==> config.mk <==
export PLATFORM = ihp-sg13g2
export DESIGN_NAME = shift_sequencer_flat
export DESIGN_NICKNAME = d
export VERILOG_FILES = /design/src/rtl/shift_sequencer_pkg.sv /design/src/rtl/shift_sequencer_if.sv /design/src/rtl/shift_sequencer_tick_gen.sv /design/src/rtl/shift_sequencer.sv /design/src/flat_wrapper.sv
export SDC_FILE = /design/constraint.sdc
export NUM_CORES = 1
export LEC_CHECK = 0
export BUFFER_PORTS_ARGS = -buffer_cell sg13g2_buf_2
export CORE_MARGIN = 20
export CORE_UTILIZATION = 54
export CTS_CLUSTER_DIAMETER = 50
export DETAILED_ROUTE_END_ITERATION = 6
export HOLD_SLACK_MARGIN = 0.02
export PLACE_DENSITY = 0.75
export SLEW_MARGIN = 20
export SYNTH_ARGS = -nofsm -noshare
export SYNTH_HDL_FRONTEND = slang
export SYNTH_HIERARCHICAL = 1
export SYNTH_SLANG_ARGS = --single-unit
==> constraint.sdc <==
create_clock -name clk -period 1.8 [get_ports clk]
set_input_delay 0.09 -clock clk [delete_from_list [all_inputs] [get_ports clk]]
set_output_delay 0.09 -clock clk [all_outputs]
set_load 0.02 [all_outputs]
==> src/rtl/shift_sequencer_pkg.sv <==
// ---------------------------------------------------------------------------
// shift_seq_pkg
// Shared types and helpers for the shift-amount sequencer.
//   state_t    : sequencer FSM states (IDLE, STEP, DWELL, DONE)
//   MODE_JUMP  : command mode, go straight to target
//   MODE_RAMP  : command mode, walk one step per tick toward target
//   div_f      : prescaler divide ratio CLK_INNER/FREQ_SHIFT (0 when invalid)
// ---------------------------------------------------------------------------
package shift_seq_pkg;

    typedef enum logic [1:0] {
        IDLE  = 2'd0,
        STEP  = 2'd1,
        DWELL = 2'd2,
        DONE  = 2'd3
    } state_t;

    localparam logic MODE_JUMP = 1'b0;
    localparam logic MODE_RAMP = 1'b1;

    // Divide ratio; a non-positive rate yields 0 so the caller's range check fires.
    function automatic int div_f(input int clk_inner, input int freq_shift);
        if (freq_shift <= 0) begin
            return 0;
        end else begin
            return clk_inner / freq_shift;
        end
    endfunction

endpackage

==> src/rtl/shift_sequencer_if.sv <==
// ---------------------------------------------------------------------------
// shift_sequencer_if
// Command handshake bundle for the shift sequencer.
//   cmd_valid  : requester offers a command
//   cmd_ready  : sequencer can accept (IDLE)
//   cmd_target : requested final shift amount
//   cmd_mode   : 0 = JUMP, 1 = RAMP
//   cmd_dwell  : ticks to hold at target before completion
// Modports: master (requester side), slave (sequencer side).
// ---------------------------------------------------------------------------
interface shift_sequencer_if #(
    parameter int AMT_W   = 3,
    parameter int DWELL_W = 8
);
    logic               cmd_valid;
    logic               cmd_ready;
    logic [AMT_W-1:0]   cmd_target;
    logic               cmd_mode;
    logic [DWELL_W-1:0] cmd_dwell;

    modport master (
        output cmd_valid, cmd_target, cmd_mode, cmd_dwell,
        input  cmd_ready
    );

    modport slave (
        input  cmd_valid, cmd_target, cmd_mode, cmd_dwell,
        output cmd_ready
    );
endinterface

==> src/rtl/shift_sequencer_tick_gen.sv <==
// ---------------------------------------------------------------------------
// tick_gen
// Prescaler: counts 0..DIV-1 and raises tick while the count is DIV-1, then
// wraps. clr restarts the count so the next tick lands DIV cycles later.
//   clk  : clock, rising edge
//   rst  : synchronous active-high reset
//   clr  : synchronous count restart
//   tick : one-cycle step strobe
// ---------------------------------------------------------------------------
module tick_gen #(
    parameter int DIV = 4
) (
    input  logic clk,
    input  logic rst,
    input  logic clr,
    output logic tick
);
    localparam int CW = (DIV > 1) ? $clog2(DIV) : 1;
    localparam logic [CW-1:0] LAST = CW'(DIV - 1);

    logic [CW-1:0] cnt_r;

    assign tick = (cnt_r == LAST);

    // Prescale counter with restart on command accept.
    always_ff @(posedge clk) begin
        if (rst) begin
            cnt_r <= {CW{1'b0}};
        end else if (clr || tick) begin
            cnt_r <= {CW{1'b0}};
        end else begin
            cnt_r <= cnt_r + CW'(1);
        end
    end
endmodule

==> src/rtl/shift_sequencer.sv <==
// ---------------------------------------------------------------------------
// shift_sequencer
// Commandable sequencer for the shifter / barrel-shifter shift amount.
// Commands (target, JUMP/RAMP mode, dwell) arrive on a valid/ready bundle;
// ramps move one step per prescaled tick, then the target is held for
// `dwell` ticks before a one-cycle done pulse.
//   clk       : clock, rising edge
//   rst       : synchronous active-high reset
//   cmd       : command handshake (shift_sequencer_if.slave)
//   shift_amt : registered shift amount to the datapath
//   shift_dir : registered, 1 = ramping up, 0 = ramping down / static
//   busy      : registered, high outside IDLE
//   done      : registered one-cycle completion pulse
// Build option: SHIFT_SEQ_AUTO_EN enables the legacy free-running
// increment of shift_amt while idle.
// ---------------------------------------------------------------------------
module shift_sequencer
    import shift_seq_pkg::*;
#(
    parameter int CLK_INNER  = 50_000_000,
    parameter int FREQ_SHIFT = 1_000,
    parameter int AMT_W      = 3,
    parameter int DWELL_W    = 8
) (
    input  logic               clk,
    input  logic               rst,
    shift_sequencer_if.slave   cmd,
    output logic [AMT_W-1:0]   shift_amt,
    output logic               shift_dir,
    output logic               busy,
    output logic               done
);
    localparam int DIV = div_f(CLK_INNER, FREQ_SHIFT);

    if (DIV < 1) begin : g_div_check
        $error("shift_sequencer: CLK_INNER/FREQ_SHIFT must be at least 1");
    end

    state_t             state_r;
    logic [AMT_W-1:0]   shift_amt_r;
    logic               shift_dir_r;
    logic               busy_r;
    logic               done_r;
    logic               cmd_ready_r;
    logic [AMT_W-1:0]   target_r;
    logic [DWELL_W-1:0] dwell_r;
    logic [DWELL_W-1:0] dwell_cnt_r;

    logic               tick_s;
    logic               accept_s;
    logic [AMT_W-1:0]   step_nxt_s;
    logic [DWELL_W-1:0] dwell_nxt_s;

    assign accept_s      = cmd.cmd_valid & cmd_ready_r;
    assign cmd.cmd_ready = cmd_ready_r;
    assign shift_amt     = shift_amt_r;
    assign shift_dir     = shift_dir_r;
    assign busy          = busy_r;
    assign done          = done_r;

    tick_gen #(.DIV(DIV)) u_tick_gen (
        .clk  (clk),
        .rst  (rst),
        .clr  (accept_s),
        .tick (tick_s)
    );

    // Next ramp position and dwell count including the current tick.
    always_comb begin
        step_nxt_s  = shift_amt_r;
        dwell_nxt_s = dwell_cnt_r + DWELL_W'(tick_s);
        if (shift_dir_r) begin
            step_nxt_s = shift_amt_r + AMT_W'(1);
        end else begin
            step_nxt_s = shift_amt_r - AMT_W'(1);
        end
    end

    // Sequencer FSM with registered datapath and status outputs.
    always_ff @(posedge clk) begin
        if (rst) begin
            state_r     <= IDLE;
            shift_amt_r <= {AMT_W{1'b0}};
            shift_dir_r <= 1'b0;
            busy_r      <= 1'b0;
            done_r      <= 1'b0;
            cmd_ready_r <= 1'b1;
            target_r    <= {AMT_W{1'b0}};
            dwell_r     <= {DWELL_W{1'b0}};
            dwell_cnt_r <= {DWELL_W{1'b0}};
        end else begin
            done_r <= 1'b0;
            case (state_r)
                IDLE: begin
                    if (accept_s) begin
                        target_r    <= cmd.cmd_target;
                        dwell_r     <= cmd.cmd_dwell;
                        dwell_cnt_r <= {DWELL_W{1'b0}};
                        busy_r      <= 1'b1;
                        cmd_ready_r <= 1'b0;
                        if ((cmd.cmd_mode == MODE_JUMP) || (cmd.cmd_target == shift_amt_r)) begin
                            shift_amt_r <= cmd.cmd_target;
                            shift_dir_r <= 1'b0;
                            state_r     <= DWELL;
                        end else begin
                            shift_dir_r <= (cmd.cmd_target > shift_amt_r);
                            state_r     <= STEP;
                        end
                    end else begin
`ifdef SHIFT_SEQ_AUTO_EN
                        // Legacy free-run: wraps modulo 2^AMT_W by design.
                        if (tick_s) begin
                            shift_amt_r <= shift_amt_r + AMT_W'(1);
                            shift_dir_r <= 1'b1;
                        end else begin
                            shift_amt_r <= shift_amt_r;
                        end
`else
                        shift_amt_r <= shift_amt_r;
`endif
                    end
                end
                STEP: begin
                    // Direction always points at target, so the ramp cannot wrap.
                    if (tick_s) begin
                        shift_amt_r <= step_nxt_s;
                        if (step_nxt_s == target_r) begin
                            shift_dir_r <= 1'b0;
                            dwell_cnt_r <= {DWELL_W{1'b0}};
                            state_r     <= DWELL;
                        end else begin
                            state_r     <= STEP;
                        end
                    end else begin
                        state_r <= STEP;
                    end
                end
                DWELL: begin
                    // Compare the post-tick count so the final tick edge completes.
                    dwell_cnt_r <= dwell_nxt_s;
                    if (dwell_nxt_s == dwell_r) begin
                        done_r  <= 1'b1;
                        state_r <= DONE;
                    end else begin
                        state_r <= DWELL;
                    end
                end
                DONE: begin
                    busy_r      <= 1'b0;
                    cmd_ready_r <= 1'b1;
                    state_r     <= IDLE;
                end
                default: begin
                    busy_r      <= 1'b0;
                    cmd_ready_r <= 1'b1;
                    state_r     <= IDLE;
                end
            endcase
        end
    end
endmodule

==> src/flat_wrapper.sv <==
// flat-port wrapper written by rule: the top's interface ports become plain ports
module shift_sequencer_flat import shift_seq_pkg::*;
#(
    parameter int CLK_INNER  = 50_000_000,
    parameter int FREQ_SHIFT = 1_000,
    parameter int AMT_W      = 3,
    parameter int DWELL_W    = 8
)
  (clk, rst, shift_amt, shift_dir, busy, done, cmd_cmd_valid, cmd_cmd_target, cmd_cmd_mode, cmd_cmd_dwell, cmd_cmd_ready);
  shift_sequencer_if #(.AMT_W(AMT_W), .DWELL_W(DWELL_W)) cmd_i ();
  input  logic clk;
  input  logic rst;
  output logic [AMT_W-1:0] shift_amt;
  output logic shift_dir;
  output logic busy;
  output logic done;
  input wire logic [$bits(cmd_i.cmd_valid)-1:0] cmd_cmd_valid;
  input wire logic [$bits(cmd_i.cmd_target)-1:0] cmd_cmd_target;
  input wire logic [$bits(cmd_i.cmd_mode)-1:0] cmd_cmd_mode;
  input wire logic [$bits(cmd_i.cmd_dwell)-1:0] cmd_cmd_dwell;
  output wire logic [$bits(cmd_i.cmd_ready)-1:0] cmd_cmd_ready;
  assign cmd_i.cmd_valid = cmd_cmd_valid;
  assign cmd_i.cmd_target = cmd_cmd_target;
  assign cmd_i.cmd_mode = cmd_cmd_mode;
  assign cmd_i.cmd_dwell = cmd_cmd_dwell;
  assign cmd_cmd_ready = cmd_i.cmd_ready;
  shift_sequencer #(.CLK_INNER(CLK_INNER), .FREQ_SHIFT(FREQ_SHIFT), .AMT_W(AMT_W), .DWELL_W(DWELL_W)) u_core (.clk(clk), .rst(rst), .cmd(cmd_i), .shift_amt(shift_amt), .shift_dir(shift_dir), .busy(busy), .done(done));
endmodule
==> results of run 1 <==
[synthesized netlist by cell type (4+ instances only)]
cell	count	area (sq um)
sg13g2_nor2_2	10	108.9
sg13g2_nor2_1	18	130.6
sg13g2_nor3_1	9	81.65
sg13g2_and2_1	5	45.36
sg13g2_nand4_1	12	130.6
sg13g2_nand2_1	32	232.2
sg13g2_a221oi_1	5	72.58
sg13g2_nand2b_1	19	172.4
sg13g2_dfrbpq_1	44	2156
sg13g2_xor2_1	9	130.6
sg13g2_or2_1	4	36.29
sg13g2_o21ai_1	24	217.7
sg13g2_buf_1	5	36.29
sg13g2_nand3_1	10	90.72
sg13g2_inv_1	10	54.43
sg13g2_nand3b_1	4	50.80
sg13g2_buf_8	4	94.35
sg13g2_nor2b_1	4	36.29
sg13g2_xnor2_1	18	261.3
sg13g2_a21oi_1	32	290.3
[per-stage QoR]
step / worst slack, ns / std cells / setup TNS, ns / instance area, sq um / hold slack (ns)
after floorplan: 0.01043 / 351 / 0 / 5180 / 0.1958
after global placement: 0.1235 / 386 / 0 / 5385 / 0.2629
after detailed placement: -0.03164 / 386 / -0.03164 / 5385 / 0.2671
after CTS: 0.003065 / 417 / 0 / 5724 / 0.02096
after global routing: -0.1241 / 419 / -0.2711 / 5782 / 0.02460
final: 0.01473 / 419 / 0 / 5782 / 0.03583
[cell type report]
type / count / share of cell area
clock inverters: 4 / 0.003765
tie cells: 44 / 0.05522
multi-input cells: 239 / 0.4286
repair buffers: 68 / 0.1061
flip-flops and latches: 44 / 0.3731
inverters: 11 / 0.01067
clock buffers: 9 / 0.02259
[kinds of logic after synthesis]
| group | synth area share |
|---|---|
| simple gates | 0.2762 |
| buf+inv | 0.05032 |
| mux | 0.02311 |
| xor+xnor | 0.08051 |
| compound gates | 0.1241 |
| other cells | 0.002982 |
| flops | 0.4428 |
[per-layer routing]
metal / wire [um] / share of wire / vias to the layer above / GRT usage
Metal1: - / - / 1279 / -
Metal5: 109 / 0.013 / - / 0.002410
Metal3: 3553 / 0.41 / 73 / 0.09945
Metal2: 4662 / 0.54 / 1063 / 0.1818
Metal4: 267 / 0.031 / 10 / 0.0002635
[timing repair]
item,in CTS,in global routing
endpoints found under the hold margin,4,1
setup buffers,14,6
setup endpoints to repair,2,17
hold buffers,4,1
resized for setup,4,10
pin swaps,4,12
[state kept, by name, summed over array words and instances, names as in the netlist]
register,flops
u_core/done,1
u_core/shift_amt,3
u_core/cmd.cmd_ready,1
u_core/busy,1
u_core/dwell_cnt_r,8
u_core/dwell_r,8
u_core/target_r,3
u_core/u_tick_gen/cnt_r,16
u_core/shift_dir,1
u_core/state_r,2
[worst register-to-register path, stage delays in order, from the launching register on]
cell             delay, ns
sg13g2_dfrbpq_1       0.19
sg13g2_nor4_2         0.15
sg13g2_nand4_1        0.19
sg13g2_nor3_2         0.14
sg13g2_buf_1          0.10
sg13g2_nand4_1        0.13
sg13g2_nor3_1         0.17
sg13g2_and2_1         0.16
sg13g2_xnor2_1        0.08
sg13g2_or4_1          0.21
sg13g2_a221oi_1       0.12
[worst paths after layout]
path / to / cells after the start / slack [ns] / from
setup / recovery: u_core/state_r[0] / 10 / 0.01 / u_core/u_tick_gen/cnt_r[5]
hold / removal: u_core/dwell_r[7] / 3 / 0.04 / cmd_cmd_dwell[7]
setup reg to reg: u_core/state_r[0] / 10 / 0.01 / u_core/u_tick_gen/cnt_r[5]
hold reg to reg: u_core/dwell_cnt_r[7] / 2 / 0.31 / u_core/dwell_cnt_r[7]
[report_power, final]
group          internal (mW)  switching [mW]
Sequential              1.38          0.0337
Combinational          0.125           0.158
Clock                  0.191           0.227
==> implementation parameters, run 1 <==
Parameter                              Value

Die
  I/O pin total ... 22
  Core footprint ... 8578 sq um
  Well Taps ... 0
  Starting density of the core ... 0.5675
  Total Die Area ... between 15000 and 20000 sq um
  Die extent in x ... approximately 130 um
  Row count ... 24
  Die span in y ... ~130 um

Setup path
  Highest-delay cell along the critical path ... sg13g2_or4_1
  Worst Setup End Kind ... register
  Required time at the endpoint of the critical path ... roughly 1.9 ns
  Max incr delay on CP ... 0.21 ns
  Crit path cell chain ... nor4_2 > nand4_1 > nor3_2 > buf_1 > nand4_1 > nor3_1 > and2_1 > xnor2_1 > or4_1 > a221oi_1
  Critical setup path kind ... reg -> reg
  Buffers & Inverters on Critical Path ... 1
  Most numerous cell on the critical path ... sg13g2_nand4_1
  Largest delay contributor family on the critical path ... simple AND/OR/NAND/NOR gates
  Crit path arrival time ... about 1.9 ns
  Element type at the critical path start ... register
  Highest net fanout along the worst path ... 3

Outcome
  Status ... complete, no violations

Clock network
  CTS Root Cell ... sg13g2_buf_4
  Maximum level of the CTS H-tree ... 3
  CTS tree ... built
  Clock slew seen by the registers of the worst setup and hold paths ... around 0.050 ns
  Worst-skew pair later-pin latency ... 0.23 ns
  CTS sink cnt ... between 40 and 50
  Inserted Clock Buffers ... 9
  Number of buffers between clock root and the deepest sink ... 2

Power
  Power, Total ... around 2.1 mW
  Power per standard cell area ... around 370 nW/um^2
  Max VDD drop ... ~0.0054 V
  Leak ... around 190 nW

STA
  Max-fanout violation count ... 0
  Setup-violating endpoint count in the final report ... 0
  Final worst path period share ... 0.9918
  Maximum clock rate ... between 500 and 600 MHz
  Hold Violations, Final ... 0
  Max-Slew Margin vs Limit ... 0.8240
  Final-report max-slew violation count ... 0
  Final period demand of the worst path ... ~1.8 ns
  RSZ-0062 raised after global routing ... yes
  Slew at the pin closest to its max-slew limit ... 0.4414 ns
  Clock skew ... approximately 0.0062 ns

Route
  Number of nets with antenna violations after detailed routing ... 0
  Ratio of routed vias to standard cells ... just under 6
  Post-route DRC ... 0
  DR iter-0 viols ... 165
  First drt pass iteration count ... 5
  Via count ... ~2.4k
  Routed length per instance ... just over 20 um
  Final wirelength ... 8592 um

Min path
  Hold WC Path Type ... in -> reg

Finish
  Nets@finish ... 432
  Share of cells above drive strength 1 ... 0.1432
  Leading cell type in the layout, fill and taps excluded ... sg13g2_tiehi
  Total inserted antenna cells ... 0
  Filler cell count ... 460
  Area of the multi-input gates ... between 2000 and 2500 sq um
  Commonest non-fill, non-tap cells in the layout ... sg13g2_tiehi, sg13g2_dfrbpq_1, sg13g2_buf_1, sg13g2_a21oi_1, sg13g2_nand2_1
  Signed area change from the synthesized netlist to the final layout ... 18.78%
  Area of all sequential standard cells ... roughly 2200 sq um
  Post-Route Utilization ... 0.6741

Placement
  Gpl congestion ... roughly 0.47
  Input/output buffers ... 21
  Post-detail-place hpwl ... approximately 6300 um

Synthesis
  Netlist area before placement ... 4868 sq um
  Most used flip-flop cell after synthesis ... sg13g2_dfrbpq_1
  Synth unique cells ... 37
  Sequential area share after synthesis ... 0.4428
  Total of flip-flops plus latches after synthesis ... 44
  Count of synthesis-stage warnings from yosys ... 5
  Synthesized instance count ... 309
  Avg Inst Size Synth ... 15.75 sq um

GRT
  Number of antenna violations at the first check in global routing ... 0
  All-Layer GR Usage ... 0.06841
  Maximum number of pins on one net before global-route repair ... 9
  Vias in the first global route ... 2417
  Remaining global-route overflow ... 0
  Global-route wire length before repair ... ~14000 um

Flow run
  Number of maximum-capacitance violations ... 0
Power figures use the tool's default switching activity.
==> run 2, diff against run 1 <==
Settings changed: SLEW_MARGIN 20 to 25.
Clock period 1.8 ns to 1.6 ns, I/O delays scaled along.
==> run 2 against run 1 <==
Compared with the run above:
- the flow now finishes with violations (negative setup slack)
- global-route usage hardly changed
- clock power is 18% higher
- core utilization is 1.5 points higher
- critical path type unchanged
- critical endpoint unchanged
- highest routed layer is now Metal4
==> implementation parameters, run 2 (same netlist as run 1, synthesis figures left out) <==
Parameter                              Value

STA
  Worst setup margin ... -0.1773 ns (was 0.01473 ns)
  Maximum clock rate ... 562.7 MHz (was 560.1 MHz)
  Setup-violating endpoint count in the final report ... 11 (was 0)
  Final-report max-slew violation count ... 0 (unchanged)
  Hold Violations, Final ... 0 (unchanged)
  Final period demand of the worst path ... 1.777 ns (was 1.785 ns)
  RSZ-0062 raised after global routing ... yes (unchanged)
  Slew at the pin closest to its max-slew limit ... 0.2697 ns (was 0.4414 ns)
  Final worst path period share ... 1.111 (was 0.9918)
  Clock skew ... 0.01415 ns (was 0.006193 ns)
  Max-Slew Margin vs Limit ... 0.8924 (was 0.8240)
  Max-fanout violation count ... 0 (unchanged)

Route
  Final wirelength ... 8509 um (was 8592 um)
  Ratio of routed vias to standard cells ... 5.490 (was 5.788)
  Post-route DRC ... 0 (unchanged)
  Routed length per instance ... 19.65 um (was 20.51 um)
  Via count ... 2377 (was 2425)
  DR iter-0 viols ... 158 (was 165)
  First drt pass iteration count ... 4 (was 5)
  Number of nets with antenna violations after detailed routing ... 0 (unchanged)

Placement
  Post-detail-place hpwl ... 6482 um (was 6266 um)
  Input/output buffers ... 21 (unchanged)
  Dpl ws ... -0.1652 ns (was -0.03164 ns)
  Gpl congestion ... 0.4917 (was 0.4693)
  Post-placement cell count ... 399 (was 386)

Clock network
  CTS sink cnt ... 44 (unchanged)
  CTS Root Cell ... sg13g2_buf_4 (unchanged)
  Number of buffers between clock root and the deepest sink ... 2 (unchanged)
  Clock slew seen by the registers of the worst setup and hold paths ... 0.04 ns (was 0.05 ns)
  Maximum level of the CTS H-tree ... 3 (unchanged)
  CTS tree ... built (unchanged)
  Inserted Clock Buffers ... 9 (unchanged)
  Worst-skew pair later-pin latency ... 0.24 ns (was 0.23 ns)

Die
  I/O pin total ... 22 (unchanged)
  Row count ... 24 (unchanged)
  Total Die Area ... 18210 sq um (unchanged)
  Well Taps ... 0 (unchanged)
  Die span in y ... 134.9 um (unchanged)
  Die extent in x ... 134.9 um (unchanged)
  Core footprint ... 8578 sq um (unchanged)
  Starting density of the core ... 0.5675 (unchanged)

GRT
  Vias in the first global route ... 2352 (was 2417)
  Maximum number of pins on one net before global-route repair ... 9 (unchanged)
  Remaining global-route overflow ... 0 (unchanged)
  Number of antenna violations at the first check in global routing ... 0 (unchanged)
  Global-route wire length before repair ... 14080 um (was 14230 um)
  All-Layer GR Usage ... 0.06858 (was 0.06841)

Finish
  Commonest non-fill, non-tap cells in the layout ... sg13g2_buf_1, sg13g2_tiehi, sg13g2_dfrbpq_1, sg13g2_nand2_1, sg13g2_a21oi_1 (was sg13g2_tiehi, sg13g2_dfrbpq_1, sg13g2_buf_1, sg13g2_a21oi_1, sg13g2_nand2_1)
  Signed area change from the synthesized netlist to the final layout ... 21.47% (was 18.78%)
  Biggest regs ... u_core/u_tick_gen/cnt_r: 16 flops, u_core/dwell_cnt_r: 8 flops, u_core/dwell_r: 8 flops (unchanged)
  Non-filler cells in the finished layout ... 433 (was 419)
  Leading cell type in the layout, fill and taps excluded ... sg13g2_buf_1 (was sg13g2_tiehi)
  Total inserted antenna cells ... 0 (unchanged)
  Nets@finish ... 443 (was 432)
  Share of cells above drive strength 1 ... 0.1316 (was 0.1432)
  Number of flip-flops under the largest register name ... 16 (unchanged)
  Post-Route Utilization ... 0.6893 (was 0.6741)
  Largest Register ... u_core/u_tick_gen/cnt_r (unchanged)

Setup path
  Most numerous cell on the critical path ... sg13g2_nand4_1 (unchanged)
  Highest net fanout along the worst path ... 5 (was 3)
  WP depth ... 10 (unchanged)
  Element type at the critical path start ... register (unchanged)
  Buffers & Inverters on Critical Path ... 1 (unchanged)
  Crit path cell chain ... nor4_2 > nand4_1 > nor3_2 > buf_2 > nand2_1 > o21ai_1 > nor2b_2 > nand4_1 > or4_1 > a221oi_1 (was nor4_2 > nand4_1 > nor3_2 > buf_1 > nand4_1 > nor3_1 > and2_1 > xnor2_1 > or4_1 > a221oi_1)
  Highest-delay cell along the critical path ... sg13g2_or4_1 (unchanged)
  Worst Setup End Kind ... register (unchanged)
  Critical setup path kind ... reg -> reg (unchanged)
  Max incr delay on CP ... 0.21 ns (about the same)
  Number of cells on the worst reg-to-reg path ... 10 (unchanged)
  Crit path arrival time ... 1.86 ns (was 1.88 ns)
  Largest delay contributor family on the critical path ... simple AND/OR/NAND/NOR gates (unchanged)
  Required time at the endpoint of the critical path ... 1.69 ns (was 1.89 ns)

Power
  Max VDD drop ... 0.01641 V (was 0.005399 V)
  Power per standard cell area ... 408.7 nW/um^2 (was 365.4 nW/um^2)
  Leak ... 193.3 nW (was 193.6 nW)
  Power, Total ... 2.417 mW (was 2.113 mW)

Min path
  Hold WC Path Type ... in -> reg (unchanged)
  Cell count of the worst hold path ... 3 (unchanged)

Flow run
  Number of maximum-capacitance violations ... 0 (unchanged)

Outcome
  Status ... finished with violations (was complete, no violations)
  Violations in the final reports ... negative setup slack
run 2: changes by cell type in the layout (fill, tap and decap cells not counted), sizes merged:
cell / previous run / this run
buf: 72 / 84
dlygate4sd3: 5 / 7
run 2: worst paths after layout:
check                             start                    end  slack [ns]
min                    cmd_cmd_dwell[6]      u_core/dwell_r[6]        0.04
min reg2reg       u_core/dwell_cnt_r[7]  u_core/dwell_cnt_r[7]        0.31
max          u_core/u_tick_gen/cnt_r[4]      u_core/state_r[0]       -0.18
max reg2reg  u_core/u_tick_gen/cnt_r[4]      u_core/state_r[0]       -0.18
run 2: layout make-up:
class,instances,area [sq um]
clock buffers,12,152.4
clock inverters,4,21.77
flip-flops and latches,44,2159
tie cells,44,319.3
repair buffers,79,727.6
inverters,11,61.69
fillers,436,2665
multi-input cells,239,2471
run 2: layer usage:
metal / global-route usage / share of wire / routed length, um
Metal2: 0.1903 / 0.57 / 4888
Metal3: 0.09569 / 0.40 / 3372
Metal4: 0.0007905 / 0.029 / 248
Metal5: 0 / 0 / 0
run 2: worst min-delay path: stages:
cell and delay [ns]:
sg13g2_buf_2 0.06, sg13g2_nand2_1 0.03, sg13g2_a21oi_1 0.05
run 2: power breakdown:
| group | internal [mW] | switching (mW) |
|---|---|---|
| Combinational | 0.155 | 0.180 |
| Sequential | 1.55 | 0.0368 |
| Clock | 0.235 | 0.258 |
run 2: metrics by stage:
step / instance area (sq um) / TNS [ns] / hold slack [ns]
2_1_floorplan: 5198 / -0.02470 / 0.1858
4_1_cts: 5862 / -0.3783 / 0.02890
3_5_place_dp: 5489 / -0.3139 / 0.2425
5_1_grt: 5913 / -2.606 / 0.02756
6_report: 5913 / -1.066 / 0.03693
3_3_place_gp: 5489 / 0 / 0.2424
run 2: timing repair:
item	CTS	global route
pin swaps	4	4
resized for setup	4	3
hold endpoints to repair	7	0
hold buffers	7	0
setup endpoints to repair	8	14
gates cloned	0	0
setup buffers	5	6
==> run 3, diff against run 2 <==
Settings changed: ABC_AREA set to 1, CORE_UTILIZATION 54 to 53, PLACE_DENSITY 0.75 to 0.77.
==> run 3 against run 2 <==
Compared with the run above:
- first-iteration DRC count decreased by 46%
- die area down 6.4%
- non-clock buffer count down 14
- sequential share of layout area rose by 4.1 points
- largest cell class is now flip-flops and latches
- routed wire length shrank 14%
- count of clock-buffer cells in the layout fell by 3
- combinational power up 110%
- critical path type unchanged
- the flow still finishes with violations (negative setup slack)
- via count fell by 7.4%
- sequential cell count unchanged
==> implementation parameters, run 3 <==
Parameter                              Value

Outcome
  Status ... finished with violations (unchanged)
  Violations in the final reports ... negative setup slack (unchanged)

Finish
  Commonest non-fill, non-tap cells in the layout ... sg13g2_nand2_1, sg13g2_tiehi, sg13g2_inv_1, sg13g2_dfrbpq_1, sg13g2_buf_1 (was sg13g2_buf_1, sg13g2_tiehi, sg13g2_dfrbpq_1, sg13g2_nand2_1, sg13g2_a21oi_1)
  Post-Route Utilization ... 0.6790 (was 0.6893)
  Number of flip-flops under the largest register name ... 16 (unchanged)
  Signed area change from the synthesized netlist to the final layout ... 22.49% (was 21.47%)
  Share of cells above drive strength 1 ... 0.1418 (was 0.1316)
  Largest Register ... u_core/u_tick_gen/cnt_r (unchanged)
  Filler cell count ... 431 (was 436)
  Leading cell type in the layout, fill and taps excluded ... sg13g2_nand2_1 (was sg13g2_buf_1)
  Area of the multi-input gates ... 1936 sq um (was 2471 sq um)
  Biggest regs ... u_core/u_tick_gen/cnt_r: 16 flops, u_core/dwell_cnt_r: 8 flops, u_core/dwell_r: 8 flops (unchanged)
  Total inserted antenna cells ... 0 (unchanged)
  Non-filler cells in the finished layout ... 423 (was 433)
  Area of all sequential standard cells ... 2161 sq um (was 2159 sq um)
  Nets@finish ... 436 (was 443)

Clock network
  Number of buffers between clock root and the deepest sink ... 2 (unchanged)
  Clock slew seen by the registers of the worst setup and hold paths ... 0.05 ns (was 0.04 ns)
  Maximum level of the CTS H-tree ... 3 (unchanged)
  Inserted Clock Buffers ... 9 (unchanged)
  CTS sink cnt ... 44 (unchanged)
  Hold buffer count at cts ... 0 (was 7)
  Worst-skew pair later-pin latency ... 0.23 ns (was 0.24 ns)
  CTS tree ... built (unchanged)
  CTS Root Cell ... sg13g2_buf_4 (unchanged)

Power
  Combinational share of power ... 0.241 (was 0.139)
  Net switching component of the power ... 0.7712 mW (was 0.4753 mW)
  Leak ... 170.2 nW (was 193.3 nW)
  Clk network pwr share ... 0.155 (was 0.204)
  Power per standard cell area ... 551.4 nW/um^2 (was 408.7 nW/um^2)
  Switching share of power ... 0.2626 (was 0.1967)
  Reg power frac ... 0.604 (was 0.657)
  Cell internal pwr ... 2.166 mW (was 1.941 mW)
  Max VDD drop ... 0.006267 V (was 0.01641 V)

STA
  Max-fanout violation count ... 0 (unchanged)
  Setup-violating endpoint count in the final report ... 3 (was 11)
  Clock skew ... 0.004076 ns (was 0.01415 ns)
  Final worst path period share ... 1.070 (was 1.111)
  Post-route setup TNS ... -0.3263 ns (was -1.066 ns)
  Final-report max-slew violation count ... 0 (unchanged)
  Worst setup margin ... -0.1118 ns (was -0.1773 ns)
  Worst-case hold slack ... 0.03802 ns (was 0.03693 ns)
  Final period demand of the worst path ... 1.712 ns (was 1.777 ns)
  Max-Slew Margin vs Limit ... 0.9215 (was 0.8924)
  Hold Violations, Final ... 0 (unchanged)
  Slew at the pin closest to its max-slew limit ... 0.1969 ns (was 0.2697 ns)
  RSZ-0062 raised after global routing ... yes (unchanged)
  Maximum clock rate ... 584.2 MHz (was 562.7 MHz)

Synthesis
  Cell taking the most area after synthesis ... sg13g2_dfrbpq_1 (unchanged)
  Most used flip-flop cell after synthesis ... sg13g2_dfrbpq_1 (unchanged)
  Compound-gate portion of the synthesized area ... 0.1085 (was 0.1241)
  Most repeated cell in the gate-level netlist after synthesis ... sg13g2_nand2_1 (was sg13g2_dfrbpq_1)
  Main combinational cell family by area after synthesis ... simple AND/OR/NAND/NOR gates (unchanged)
  Total of flip-flops plus latches after synthesis ... 44 (unchanged)
  Count of synthesis-stage warnings from yosys ... 5 (unchanged)
  Synth unique cells ... 22 (was 37)
  Leading cell types by count after synthesis ... sg13g2_nand2_1, sg13g2_dfrbpq_1, sg13g2_inv_1, sg13g2_nor2_1, sg13g2_a21oi_1 (was sg13g2_dfrbpq_1, sg13g2_a21oi_1, sg13g2_nand2_1, sg13g2_o21ai_1, sg13g2_nand2b_1)
  Avg Inst Size Synth ... 14.12 sq um (was 15.75 sq um)
  Top post-synthesis cells by area ... sg13g2_dfrbpq_1, sg13g2_nand2_1, sg13g2_a21oi_1 (was sg13g2_dfrbpq_1, sg13g2_a21oi_1, sg13g2_xnor2_1)
  Area share of xor/xnor cells in the synthesized design ... 0.03338 (was 0.08051)
  Sequential area share after synthesis ... 0.4956 (was 0.4428)
  Area fraction of the dominant cell type after synthesis ... 0.4956 (was 0.4428)
  Fraction of the mapped netlist area in simple logic gates ... 0.2983 (was 0.2762)
  Synthesized instance count ... 308 (was 309)
  Netlist area before placement ... 4349 sq um (was 4868 sq um)
  Mux contribution to synthesized area ... 0 (was 0.02311)

Die
  Starting density of the core ... 0.5543 (was 0.5675)
  Row count ... 23 (was 24)
  Die extent in x ... 130.6 um (was 134.9 um)
  Die span in y ... 130.6 um (was 134.9 um)
  Core footprint ... 7845 sq um (was 8578 sq um)
  Total Die Area ... 17050 sq um (was 18210 sq um)
  I/O pin total ... 22 (unchanged)
  Well Taps ... 0 (unchanged)

Route
  Via count ... 2200 (was 2377)
  First drt pass iteration count ... 5 (was 4)
  Post-route DRC ... 0 (unchanged)
  Routed length per instance ... 17.25 um (was 19.65 um)
  Number of nets with antenna violations after detailed routing ... 0 (unchanged)
  DR iter-0 viols ... 86 (was 158)
  Final wirelength ... 7298 um (was 8509 um)
  Ratio of routed vias to standard cells ... 5.201 (was 5.490)

Setup path
  Element type at the critical path start ... register (unchanged)
  Highest net fanout along the worst path ... 4 (was 5)
  Worst Setup End Kind ... register (unchanged)
  Crit path arrival time ... 1.82 ns (was 1.86 ns)
  Source of the worst register-to-register timing path ... u_core/u_tick_gen/cnt_r[13] (was u_core/u_tick_gen/cnt_r[4])
  Source of the critical timing path ... u_core/u_tick_gen/cnt_r[13] (was u_core/u_tick_gen/cnt_r[4])
  Required time at the endpoint of the critical path ... 1.71 ns (was 1.69 ns)
  Critical setup path kind ... reg -> reg (unchanged)

GRT
  Global-route wire length before repair ... 12180 um (was 14080 um)
  Vias in the first global route ... 2159 (was 2352)
  Number of antenna violations at the first check in global routing ... 0 (unchanged)
  Remaining global-route overflow ... 0 (unchanged)
  Maximum number of pins on one net before global-route repair ... 9 (unchanged)
  All-Layer GR Usage ... 0.06164 (was 0.06858)

Placement
  Gpl congestion ... 0.5002 (was 0.4917)
  Input/output buffers ... 21 (unchanged)
  Post-placement cell count ... 400 (was 399)
  Post-detail-place hpwl ... 5618 um (was 6482 um)

Flow run
  Number of maximum-capacitance violations ... 0 (unchanged)

Min path
  Startpoint of the worst hold path ... rst (was cmd_cmd_dwell[6])
  Hold WC Path Type ... in -> reg (unchanged)
-- run 3: power by group through the flow --
stage	clock (mW)	combinational [mW]	sequential, mW
floorplan	0	0.476	1.81
finish	0.456	0.707	1.77
detailed placement	0	0.701	1.79
global route	0.518	0.789	1.78
CTS	0.476	0.709	1.77
global placement	0	0.686	1.79
-- run 3: kinds of logic after synthesis --
kind of cell,count (synthesis)
and+or+nand+nor,154
AOI/OAI and AO/OA,51
xor gates and xnor gates,10
buffers and inverters,47
DFF,44
other,2
-- run 3: per-stage QoR --
stage	total power [mW]	setup WS (ns)	instance area [sq um]
finish	2.937	-0.1118	5327
global route	3.091	-0.2404	5327
CTS	2.958	-0.08356	5291
detailed placement	2.495	-0.07661	5077
global placement	2.478	-0.01479	5077
floorplan	2.282	-0.08937	4667
-- run 3: per-layer routing --
metal | GRT usage | part of all wire | wire [um] | vias up
Metal5 | 0 | 0 | 0 | -
Metal4 | 0 | 0.032 | 236 | 0
Metal3 | 0.09117 | 0.41 | 3011 | 44
Metal2 | 0.1651 | 0.55 | 4050 | 940
Metal1 | - | - | - | 1216
-- run 3: area by class of cell --
class                   count  area share
clock buffers               9     0.02452
clock inverters             4    0.004087
inverters                  42     0.04394
multi-input cells         215      0.3634
flip-flops and latches     44      0.4057
tie cells                  44     0.05995
repair buffers             65     0.09843
-- run 3: repair_timing --
| item | CTS | global route |
|---|---|---|
| endpoints found under the setup margin | 3 | 8 |
| pin swaps | 4 | 6 |
| setup buffers | 7 | 6 |
| gates resized for setup | 4 | 6 |
-- run 3: final timing paths --
path	end	slack (ns)	cells past startpoint
worst min register to register	u_core/u_tick_gen/cnt_r[0]	0.27	1
worst min-delay path	u_core/dwell_cnt_r[5]	0.04	2
worst max-delay path	u_core/state_r[0]	-0.11	14
worst max register to register	u_core/state_r[0]	-0.11	14
-- run 3: critical path, stage by stage, from the launching register on --
cell	delay, ns
sg13g2_dfrbpq_2	0.19
sg13g2_inv_2	0.03
sg13g2_nand4_1	0.19
sg13g2_nor4_2	0.22
sg13g2_nand3_1	0.20
sg13g2_nor2_2	0.10
sg13g2_nand3_1	0.08
sg13g2_buf_4	0.10
sg13g2_nor2_2	0.05
sg13g2_nand2_2	0.08
sg13g2_xnor2_1	0.13
sg13g2_nand2_2	0.07
sg13g2_nand2_2	0.04
sg13g2_nand2_2	0.06
sg13g2_a21oi_2	0.06
